**src/rtl/countdown_pkg.sv**
```systemverilog
// Shared types and helpers for the M:SS game-countdown sequencer.
package countdown_pkg;

  typedef enum logic [2:0] {
    IDLE    = 3'd0,
    LOAD    = 3'd1,
    RUNNING = 3'd2,
    PAUSED  = 3'd3,
    EXPIRED = 3'd4
  } cd_state_t;

  // Countdown reload value, BCD M:SS = 2:00
  localparam logic [11:0] LOAD_VALUE = 12'h200;

  // BCD M:SS to whole seconds; the largest encodable value 9:99 still fits in 10 bits
  function automatic logic [9:0] bcd_to_secs(input logic [11:0] bcd);
    return (10'(bcd[11:8]) * 10'd60) + (10'(bcd[7:4]) * 10'd10) + 10'(bcd[3:0]);
  endfunction

endpackage

```
**src/rtl/countdown_ctrl_tick_prescaler.sv**
```systemverilog
// One-second prescaler: counts 0..TICKS_PER_SEC-1 while run is high and wraps to 0.
// With COUNTDOWN_WARN_EN it also flags the two half-second blink points.
module tick_prescaler
  import countdown_pkg::*;
#(
  parameter int unsigned TICKS_PER_SEC = 31_500_000
) (
  input  logic clk,
  input  logic reset,
  input  logic clr,
  input  logic run,
  output logic tick
`ifdef COUNTDOWN_WARN_EN
  ,
  output logic blink_edge
`endif
);

  localparam int unsigned      CNT_W    = $clog2(TICKS_PER_SEC);
  localparam logic [CNT_W-1:0] CNT_MAX  = CNT_W'(TICKS_PER_SEC - 1);

  logic [CNT_W-1:0] count;

  always_ff @(posedge clk) begin
    if (reset) begin
      count <= '0;
    end else if (clr) begin
      count <= '0;
    end else if (run) begin
      count <= tick ? '0 : count + 1'b1;
    end
  end

  // Decoded from the held count, so a paused count keeps its fractional second
  assign tick = (count == CNT_MAX);

`ifdef COUNTDOWN_WARN_EN
  localparam logic [CNT_W-1:0] CNT_HALF = CNT_W'(TICKS_PER_SEC / 2);

  assign blink_edge = (count == '0) || (count == CNT_HALF);
`endif

endmodule

```
**src/rtl/countdown_ctrl.sv**
```systemverilog
// Game-timer sequencer: load strobe, one-second decrement enable and start/pause/restart FSM.
// Optional COUNTDOWN_WARN_EN adds the cnt_value input and the blinking low-time warn output.
//
// state   | meaning
// IDLE    | after reset, waiting for start
// LOAD    | one cycle, cnt_load high, prescaler cleared
// RUNNING | prescaler advancing, cnt_ena once per second
// PAUSED  | prescaler frozen mid-second, no cnt_ena
// EXPIRED | count hit 0:00, only restart/reset leave
module countdown_ctrl
  import countdown_pkg::*;
#(
  parameter int unsigned TICKS_PER_SEC = 31_500_000
`ifdef COUNTDOWN_WARN_EN
  ,
  parameter int unsigned WARN_SECS = 10
`endif
) (
  input  logic clk,
  input  logic reset,
  input  logic start,
  input  logic pause_tog,
  input  logic restart,
  input  logic cnt_tc,
  output logic cnt_load,
  output logic cnt_ena,
  output logic running,
  output logic paused,
  output logic expired,
  output logic time_up
`ifdef COUNTDOWN_WARN_EN
  ,
  input  logic [11:0] cnt_value,
  output logic        warn
`endif
);

  cd_state_t state;
  cd_state_t state_nxt;
  logic      tick;
  logic      presc_clr;
  logic      presc_run;
`ifdef COUNTDOWN_WARN_EN
  logic      blink_edge;
  logic      warn_zone;
`endif

  tick_prescaler #(
    .TICKS_PER_SEC(TICKS_PER_SEC)
  ) u_presc (
    .clk       (clk),
    .reset     (reset),
    .clr       (presc_clr),
    .run       (presc_run),
    .tick      (tick)
`ifdef COUNTDOWN_WARN_EN
    ,
    .blink_edge(blink_edge)
`endif
  );

  // A pause that lands on a tick still advances, so the prescaler wraps to 0 before freezing
  assign presc_clr = restart || (state == LOAD);
  assign presc_run = (state == RUNNING) && !restart && !cnt_tc && (!pause_tog || tick);

  assign cnt_ena = (state == RUNNING) && tick && !cnt_tc && !restart;

  always_comb begin
    state_nxt = state;
    case (state)
      IDLE: begin
        if (restart || start) state_nxt = LOAD;
      end
      LOAD: begin
        state_nxt = restart ? LOAD : RUNNING;
      end
      RUNNING: begin
        if (restart)        state_nxt = LOAD;
        else if (cnt_tc)    state_nxt = EXPIRED;
        else if (pause_tog) state_nxt = PAUSED;
      end
      PAUSED: begin
        if (restart)                 state_nxt = LOAD;
        else if (pause_tog || start) state_nxt = RUNNING;
      end
      EXPIRED: begin
        if (restart) state_nxt = LOAD;
      end
      default: state_nxt = IDLE;
    endcase
  end

  always_ff @(posedge clk) begin
    if (reset) begin
      state    <= IDLE;
      cnt_load <= 1'b0;
      running  <= 1'b0;
      paused   <= 1'b0;
      expired  <= 1'b0;
      time_up  <= 1'b0;
    end else begin
      state    <= state_nxt;
      cnt_load <= (state_nxt == LOAD);
      running  <= (state_nxt == RUNNING);
      paused   <= (state_nxt == PAUSED);
      expired  <= (state_nxt == EXPIRED);
      time_up  <= (state_nxt == EXPIRED) && (state != EXPIRED);
    end
  end

`ifdef COUNTDOWN_WARN_EN
  assign warn_zone = (bcd_to_secs(cnt_value) <= 10'(WARN_SECS));

  always_ff @(posedge clk) begin
    if (reset) begin
      warn <= 1'b0;
    end else begin
      case (state)
        RUNNING: begin
          if (!warn_zone)      warn <= 1'b0;
          else if (blink_edge) warn <= ~warn;
        end
        PAUSED:  warn <= warn_zone;
        EXPIRED: warn <= 1'b1;
        default: warn <= 1'b0;
      endcase
    end
  end
`endif

endmodule

```
**config.mk**
```make
export PLATFORM = asap7
export DESIGN_NAME = countdown_ctrl
export DESIGN_NICKNAME = d
export VERILOG_FILES = /design/src/rtl/countdown_pkg.sv /design/src/rtl/countdown_ctrl_tick_prescaler.sv /design/src/rtl/countdown_ctrl.sv
export SDC_FILE = /design/constraint.sdc
export NUM_CORES = 1
export LEC_CHECK = 0
export BUFFER_PORTS_ARGS = -buffer_cell BUFx2_ASAP7_75t_R
export CAP_MARGIN = 15
export CORE_ASPECT_RATIO = 0.5
export CORE_UTILIZATION = 40
export CORNER = TC
export CTS_BUF_LIST = BUFx4_ASAP7_75t_R
export CTS_CLUSTER_DIAMETER = 15
export DETAILED_ROUTE_END_ITERATION = 8
export GPL_ROUTABILITY_DRIVEN = 1
export PLACE_DENSITY = 0.67
export SETUP_SLACK_MARGIN = 30.0
export SLEW_MARGIN = 15
export SYNTH_ARGS = -nofsm -noshare
export SYNTH_HDL_FRONTEND = slang
export SYNTH_SLANG_ARGS = --single-unit
```
**constraint.sdc**
```tcl
# times in ps, capacitances in fF
create_clock -name clk -period 830 [get_ports clk]
set_input_delay 124.5 -clock clk [delete_from_list [all_inputs] [get_ports clk]]
set_output_delay 124.5 -clock clk [all_outputs]
set_load 2 [all_outputs]
```
# ---- Yosys cells after proc, flatten, opt, wreduce, memory -nomap -nowiden
# Cells that the tools add are included.
dict set report word_totals {
  ff_bits 33
  input_bits 6
  out_inout_bits 6
  wordCells 44
}
dict set report op_classes {
  n_addsub 1
  n_eq_ne 10
  mux 10
  n_reduce_logical 16
}
# op count
set ops {}
lappend ops {{25-bit by 1-bit adder with 25-bit output, second input constant} 1}
lappend ops {{25-bit equality test, second input constant} 1}
lappend ops {{25-bit two-way mux} 1}
lappend ops {{3-bit two-way mux} 7}
lappend ops {{3-bit case mux with 5 select lines} 1}
lappend ops {{3-bit by 2-bit equality test with 1-bit output, second input constant} 4}
lappend ops {{1-bit logical AND} 7}
lappend ops {{3-bit by 1-bit equality test with 1-bit output, second input constant} 2}
lappend ops {{3-bit equality test, second input constant} 2}
lappend ops {{1-bit logical OR} 4}
lappend ops {{1-bit zero test} 3}
lappend ops {{3-bit zero test} 1}
lappend ops {{3-bit != test, second input constant} 1}
lappend ops {{2-bit two-way mux} 1}
lappend ops {{2-bit OR reduction} 1}

# ---- Longest topological paths before layout
# Gate-level depths: netlist of run 1.
dict set report logic_depth {
  ltp_word 6
  ltp_mapped 7
  depth_no_buf 5
}

# ---- Modules after synthesis
# Synthesis of run 1 repeated with hierarchy kept, for this count alone.
dict set report hier_totals {
  hier_cells 188
  area_unflattened_um2 24.407
}
# mod instances cells_each area_per_inst_um2 seq_area_each_um2
set by_module_without_submodules {}
lappend by_module_without_submodules {tick_prescaler 1 145 19.435 7.290}
lappend by_module_without_submodules {countdown_ctrl 1 43 4.972 2.041}

# ---- Worst setup path before layout of run 1
# Ideal clock, no wire load.
dict set report synth_timing {
  path_type {input port to output port}
  startpoint {input port restart}
  endpoint {output port cnt_ena}
  arrival_ps 255.1
  t_required_ps 705.5
  setup_slack_ps 450.4
  cell_stages 4
  n_path_buf 1
  path_cell_list {OR5x1 -> BUFx2 -> INVx1 -> AND2x2}
}
dict set report synth_between {
  elab_chain_len 2
}
# element line
set synth_lines {}
lappend synth_lines {{start: declaration} countdown_ctrl.sv:23} ;# input logic restart,
lappend synth_lines {{1-bit zero test} countdown_ctrl.sv:66} ;# assign cnt_ena = (state == RUNNING) && tick && !cnt_tc && !restart;
lappend synth_lines {{1-bit logical AND} countdown_ctrl.sv:66}
lappend synth_lines {{end: declaration} countdown_ctrl.sv:26} ;# output logic cnt_ena,
# No other way between the ends.

==> impl_metrics.ini, run 1 <==
[run_status]
status = complete, no violations

[final_layout]
regArea_um2 = 9.33
nets = 252
diodes = 0
layout-drive-gt1-share = 0.259
multi_input_area_um2 = 17.2
fin_util = 0.432
fin_cells = 291
n_fill_cell = 338
area_delta_synth_final_pct = 5.71

[clock_tree]
cts.hold.buffers_added = 0
cts_post_setup_buffers_inserted = 0
clk_pin_slew_worst_paths_ps = 23
post_cts_resized = 0
ctsRootBufferMaster = BUFx4
cts_buffers = 5
clock_path_buffers = 2
clk_latency_ps = 56
cts_tree = built
cts_max_level = 2
clock_sinks = 32

[logic_synthesis]
yosys-top-cells-area = DFFHQNx1 32%, OR3x1 6.3%, OA211x2 5.6%
async_flop_share = 0
synth_nets = 248
ys_seq_area_frac = 0.321
synth_cell_types = 29
yosys.area.top_type = DFFHQNx1
yosys_register_bits = 32
synth_top_cell_area_share = 0.321
ys.flop_type = DFFHQNx1
syn_avg_cell_area_um2 = 0.120
synth_cells = 242
synth.most_common_cell = DFFHQNx1
synth_common_cells = 32 x DFFHQNx1, 31 x INVx1, 21 x OR3x1
synth_area_um2 = 29.1
yosys_warnings = 1

[drt]
routed-via-count = 2231
drc = 0
wl_m4_um = 47
wl_m3_um = 259
avgRoutedWirePerCell_um = 1.88
ant_nets = 0
via_per_inst = 7.67
drt_wl_total_um = 547
firstDrtPassIters = 4
wirelength_m2_um = 230
dr.first_iter.drc_count = 71

[floorplanning]
num_rows = 22
dieHeight_um = 8.03
die_w_um = 14.1
io_pins = 12
initial_utilization = 0.409
dieArea_um2 = 113
core_area_um2 = 71.2

[setup_path]
rr_worst_depth = 5
rr_endpoint = u_presc.count[6]
required_ps = 706
timing.critical_path.from_type = register
crit_type = register to output pin
cp-end-kind = output pin
r2r-start = u_presc.count[0]
reg2reg_slack_ps = 451
crit_arrival_ps = 325
worstPathMaxFanout = 32

[sta]
period_minus_slack_ps = 450
max_slew.worst_pin.slew_ps = 140
holdWs_ps = 62.7
hold_violations = 0
layout_worst_path_cycle_share = 0.542
finalSetupTns_ps = 0
timing.fmax_ghz = 2.22
clock-skew-final_ps = 3.95
max_slew_margin = 0.563
report.final.slew_viol_count = 0
final-setup-viol-count = 0
rsz0062_at_grt = no

[global_route]
grt_pass1_vias = 2000
grt.m4_usage = 0.0184
m3_usage = 0.116
busiest_layer = M2
m2_usage = 0.142
track_usage = 0.0604
grt-ovfl-total = 0
grt_pass1_wl_um = 896
grt_max_degree = 33

[min_path]
holdPathEnd = u_presc.count[17]
hold_class = register to register
holdPathStages = 1
min-delay-start = u_presc.count[17]

[power]
power.total_w = 0.0000854
leakage_nw = 26.5
ir_worst_vdd_mv = 0.711
power.density_mw_per_mm2 = 2780

[run]
max_cap_violations = 0

[placement]
gp_congestion = 0.542
port_buffers = 11
dp.final_hpwl_um = 371
placedCellCount = 283
## registers in the layout (all words and copies together), names as in the netlist
name,count
u_presc.count,25
paused,1
time_up,1
cnt_load,1
expired,1
running,1
state,2
## logic make-up (layout without fill, tap and decap cells)
kind of cell	Yosys count	count (layout)	share of synthesized area
XOR/XNOR	1	1	0.00551
AO/OA/AOI/OAI	47	47	0.200
buffers and inverters	46	51	0.0897
AND/OR/NAND/NOR	116	116	0.384
flip-flops	32	32	0.321
## cell usage in the layout (no fill, tap or decap), drive strengths merged
master  instances
DFFHQN         32
OA21            7
BUF            18
AND5            8
OR5            10
AO31            1
OR4            16
NOR3            2
AND4            7
AOI221          2
AOI211          2
OR3            21
AND3           13
OA211          14
INV            33
AND2            4
NAND2           4
OA31            2
OR2            13
OAI21           9
AO21            6
AO32            2
NOR2           18
AOI21           2
XOR2            1
## critical path, stage by stage (launching register included)
cell and delay, ps:
DFFHQNx1 81, INVx1 29, OR5x1 43, BUFx3 44, INVx1 23, AND2x2 24
BUFx2 20
## power by group
group	total, W	switching [W]	leakage [nW]	internal, W
clock	0.0000301	0.0000163	0.844	0.0000138
sequential	0.0000469	0.000000652	7.02	0.0000463
combinational	0.00000831	0.00000504	18.6	0.00000326
total	0.0000854	0.0000220	26.5	0.0000633
## worst max-delay path by stage
stage | startpoint | depth (start not counted) | slack (ps) | end
floorplan | restart | 4 | 450 | cnt_ena
global placement | restart | 6 | 397 | cnt_ena
detailed placement | restart | 6 | 396 | cnt_ena
CTS | expired | 6 | 384 | cnt_ena
global route | expired | 6 | 368 | cnt_ena
finish | expired | 6 | 380 | cnt_ena
## through the flow
stage               area [um2]  setup WS, ps
global route              30.8           368
detailed placement        30.0           396
CTS                       30.8           384
floorplan                 29.1           450
global placement          30.0           397
finish                    30.8           380
## metal layers
| metal | vias to the layer above | part of all wire |
|---|---|---|
| M7 | - | 0 |
| M6 | 0 | 0 |
| M5 | 0 | 0.015 |
| M4 | 14 | 0.086 |
| M3 | 121 | 0.47 |
| M2 | 1199 | 0.42 |
| M1 | 897 | - |
## cell type report
cell class                 count  share of cell area
clock buffer                   6              0.0199
tap                           44              0.0417
clock inverter                 2             0.00427
timing repair buffer          12              0.0289
sequential                    32               0.303
multi-input combinational    164               0.558
inverter                      31              0.0441
No activity file was read; power rests on OpenSTA's default activity.
==> run 2: changes to the inputs <==
clock period = 460 ps   (was 830 ps; I/O delays follow)
==> run 2 against run 1 <==
Against the previous run: routed wire length is 0.18% higher; largest power group unchanged; critical endpoint unchanged; worst hold slack worse by 33 ps; power is 80% higher; clock-buffer cell count stayed put; global-route usage hardly changed; setup slack worse by 340 ps; largest cell class unchanged; cell area stayed put; cell count stayed put; register-to-register slack worse by 370 ps; first-iteration DRC count is 14% lower.
==> impl_metrics.ini, run 2 (synthesis results as in run 1) <==
[final_layout]
fin_util = 0.432
diodes = 0
top_register = u_presc.count
mostFrequentLayoutCells = 32 x DFFHQNx1, 31 x INVx1, 21 x OR3x1, 18 x NOR2x1, 15 x OR4x1
largest_reg_flops = 25
area_delta_synth_final_pct = 5.71
reg.largest.list = u_presc.count x25, state x2
fin_cells = 291
final_common_cell = DFFHQNx1
nets = 252
layout-drive-gt1-share = 0.259

[floorplanning]
initial_utilization = 0.409
core_area_um2 = 71.2
dieArea_um2 = 113
dieHeight_um = 8.03
die_w_um = 14.1
io_pins = 12
num_rows = 22

[global_route]
grt_pass1_vias = 1972
grt_max_degree = 33
grt_pass1_wl_um = 894
track_usage = 0.0603
grt-ovfl-total = 0

[clock_tree]
post_cts_resized = 0
ctsRootBufferMaster = BUFx4
cts_max_level = 2
cts.hold.buffers_added = 0
cts_tree = built
clk_latency_ps = 55
clock_path_buffers = 2
clock_sinks = 32
clk_pin_slew_worst_paths_ps = 21
cts_post_setup_buffers_inserted = 0
cts_buffers = 5

[power]
power.total_w = 0.000154
p_int_w = 0.000114
sw_frac_of_total = 0.257
sequentialPowerShare = 0.550
leakage_nw = 26.5
ir_worst_vdd_mv = 1.90
power.density_mw_per_mm2 = 5000
switchingPower_w = 0.0000396
comb_power_share = 0.098
pwr-share-clk = 0.352

[sta]
hold_violations = 0
layout_worst_path_cycle_share = 0.908
final-setup-viol-count = 0
timing.fmax_ghz = 2.39
rsz0062_at_grt = no
max_slew_margin = 0.520
finalSetupTns_ps = 0
fin_ws_ps = 42.2
clock-skew-final_ps = 3.08
period_minus_slack_ps = 418
report.final.slew_viol_count = 0
max_slew.worst_pin.slew_ps = 154

[drt]
drc = 0
top_layer = M5
wl_m4_um = 41
avgRoutedWirePerCell_um = 1.88
wirelength_m2_um = 235
ant_nets = 0
firstDrtPassIters = 3
wl_m3_um = 262
dr.first_iter.drc_count = 61
via_per_inst = 7.59
routed-via-count = 2208
drt_wl_total_um = 548

[run_status]
status = complete, no violations

[min_path]
hold_class = input port to register

[setup_path]
timing.critical_path.from_type = register
required_ps = 391
crit_type = register to output pin
crit_arrival_ps = 349
worstPathMaxFanout = 21
cp-end-kind = output pin

[placement]
placedCellCount = 283
dp.final_hpwl_um = 377
port_buffers = 11
gp_congestion = 0.552
detailedPlace.worstSlack_ps = 88.2

[run]
max_cap_violations = 0
==> run 2: cell counts in the layout (fill, tap and decap cells not counted) <==
Identical to the previous run, type by type.
==> run 2: power groups by stage <==
stage | logic [W] | registers, W | clock network, W
final | 0.0000150 | 0.0000847 | 0.0000542
after global routing | 0.0000157 | 0.0000847 | 0.0000578
after CTS | 0.0000150 | 0.0000847 | 0.0000548
after detailed placement | 0.0000150 | 0.0000881 | 0
after global placement | 0.0000148 | 0.0000881 | 0
after floorplan | 0.0000132 | 0.0000879 | 0
==> run 2: per-stage QoR <==
stage	hold WS, ps	instance area, um2
finish	29.7	30.8
global route	27.8	30.8
CTS	29.1	30.8
detailed placement	63.7	30.0
global placement	63.2	30.0
floorplan	59.3	29.1
==> run 2: metal layers <==
metal / GRT usage / vias to the layer above
M5: 0.0145 / 0
M2: 0.144 / 1196
M1: - / 897
M6: 0 / 0
M7: 0 / -
M4: 0.0227 / 12
M3: 0.113 / 103
==> run 2: path summary, 6_finish.rpt <==
path                          start           endpoint  slack (ps)  cells after the start
setup / recovery            expired            cnt_ena          42                      5
hold / removal                reset           state[1]          30                      2
setup reg to reg   u_presc.count[0]  u_presc.count[14]          81                      5
hold reg to reg   u_presc.count[17]  u_presc.count[17]          64                      1
==> run 2: worst max-delay path: stages, from the launching register on <==
cell	delay (ps)
DFFHQNx1	81
INVx1	28
OR5x1	100
INVx1	33
AND2x2	27
BUFx2	20
==> run 2: layout make-up <==
type	instances	area, um2
clock buffers	6	0.612
clock inverters	2	0.131
fillers	334	40.4
inverters	31	1.36
multi-input cells	164	17.2
flip-flops and latches	32	9.33
well taps	44	1.28
repair buffers	12	0.889
==> run 3: changes to the inputs <==
--- a/config.mk
+++ b/config.mk
@@ -17,2 +17,3 @@
 export PLACE_DENSITY = 0.67
+export REMOVE_ABC_BUFFERS = 1
 export SETUP_SLACK_MARGIN = 30.0
--- a/constraint.sdc
+++ b/constraint.sdc
@@ -4,2 +4,2 @@
 set_output_delay 69 -clock clk [all_outputs]
-set_load 2 [all_outputs]
+set_load 10 [all_outputs]
==> run 3 against run 2 <==
Against the previous run: sequential cell count is the same; clock power grew 1%; routed wire length grew 0.73%; global-route usage shrank 0.056 points; critical path depth is the same; clock skew is essentially flat; sequential share of layout area is the same; register-to-register slack is essentially flat; core utilization is the same; largest cell class unchanged; largest power group unchanged; highest routed layer unchanged.
==> impl_metrics.ini, run 3 (synthesis results as in run 1) <==
[power]
leakage_nw = 26.5
power.density_mw_per_mm2 = 5080
ir_worst_vdd_mv = 1.74

[drt]
dr.first_iter.drc_count = 64
wl_m4_um = 41
via_per_inst = 7.63
drc = 0
top_layer = M5
ant_nets = 0
drt_wl_total_um = 552
avgRoutedWirePerCell_um = 1.90
wl_m3_um = 267
wirelength_m2_um = 232
firstDrtPassIters = 4
routed-via-count = 2220

[sta]
report.final.slew_viol_count = 0
timing.fmax_ghz = 2.44
hold_violations = 0
layout_worst_path_cycle_share = 0.893
finalSetupTns_ps = 0
clock-skew-final_ps = 3.13
final-setup-viol-count = 0
period_minus_slack_ps = 411
max_slew_margin = 0.537
max_slew.worst_pin.slew_ps = 148
rsz0062_at_grt = no

[final_layout]
mostFrequentLayoutCells = 32 x DFFHQNx1, 31 x INVx1, 21 x OR3x1, 18 x NOR2x1, 15 x OR4x1
final_common_cell = DFFHQNx1
reg.largest.list = u_presc.count x25, state x2
fin_cells = 291
area_delta_synth_final_pct = 5.71
nets = 252
top_register = u_presc.count
layout-drive-gt1-share = 0.259
diodes = 0
largest_reg_flops = 25
fin_util = 0.432

[clock_tree]
clk_latency_ps = 55
cts_post_setup_buffers_inserted = 0
cts_buffers = 5
clock_path_buffers = 2
clk_pin_slew_worst_paths_ps = 21
post_cts_resized = 0
ctsRootBufferMaster = BUFx4
clock_sinks = 32
cts_max_level = 2
cts_tree = built
cts.hold.buffers_added = 0

[floorplanning]
io_pins = 12
die_w_um = 14.1
num_rows = 22
initial_utilization = 0.409
core_area_um2 = 71.2
dieHeight_um = 8.03
dieArea_um2 = 113

[global_route]
grt_pass1_wl_um = 878
grt_max_degree = 33
grt-ovfl-total = 0
track_usage = 0.0597
grt_pass1_vias = 1992

[setup_path]
critical_path.top_delay_family = simple AND/OR/NAND/NOR gates
crit_arrival_ps = 342
crit_buf_inv = 2
cpPeakStageDelay_ps = 74
timing.critical_path.from_type = register
cp_slowest_cell = DFFHQNx1
crit_type = register to output pin
path_cells = OR5x1 > INVx1 > AND4x1 > AND2x2 > BUFx2
cp-end-kind = output pin
worstPathMaxFanout = 8
required_ps = 391
reg2reg_slack_ps = 82

[placement]
dp.final_hpwl_um = 383
placedCellCount = 283
gp_congestion = 0.538
port_buffers = 11

[run_status]
status = complete, no violations

[min_path]
hold_class = input port to register

[run]
max_cap_violations = 0
run 3: path summary, 6_finish.rpt:
kind	startpoint	end	depth (start not counted)
setup / recovery	u_presc.count[0]	cnt_ena	5
hold / removal	reset	state[1]	2
setup reg to reg	u_presc.count[0]	u_presc.count[14]	5
hold reg to reg	u_presc.count[17]	u_presc.count[17]	1
run 3: layout make-up:
type                    count  area, um2
fillers                   348       40.4
well taps                  44       1.28
repair buffers             12      0.889
clock buffers               6      0.612
clock inverters             2      0.131
inverters                  31       1.36
multi-input cells         164       17.2
flip-flops and latches     32       9.33
run 3: through the flow:
stage | hold WS, ps | worst slack (ps) | power, W | area (um2)
after global routing | 30.1 | 41.7 | 0.000160 | 30.8
after detailed placement | 62.6 | 90.3 | 0.000105 | 30.0
after floorplan | 59.5 | 59.1 | 0.000101 | 27.8
final | 31.2 | 49.4 | 0.000156 | 30.8
after CTS | 30.9 | 51.8 | 0.000157 | 30.8
after global placement | 63.0 | 96.5 | 0.000105 | 30.0
run 3: routing by layer:
layer / up-vias / global-route usage
M6: 0 / 0
M7: - / 0
M4: 17 / 0.0173
M3: 103 / 0.115
M1: 897 / -
M5: 0 / 0.0164
M2: 1203 / 0.142
run 3: where the power goes:
| part | internal (W) | switching (W) |
|---|---|---|
| sequential | 0.0000835 | 0.00000116 |
| combinational | 0.00000590 | 0.0000109 |
| clock | 0.0000249 | 0.0000299 |
| total | 0.000114 | 0.0000421 |
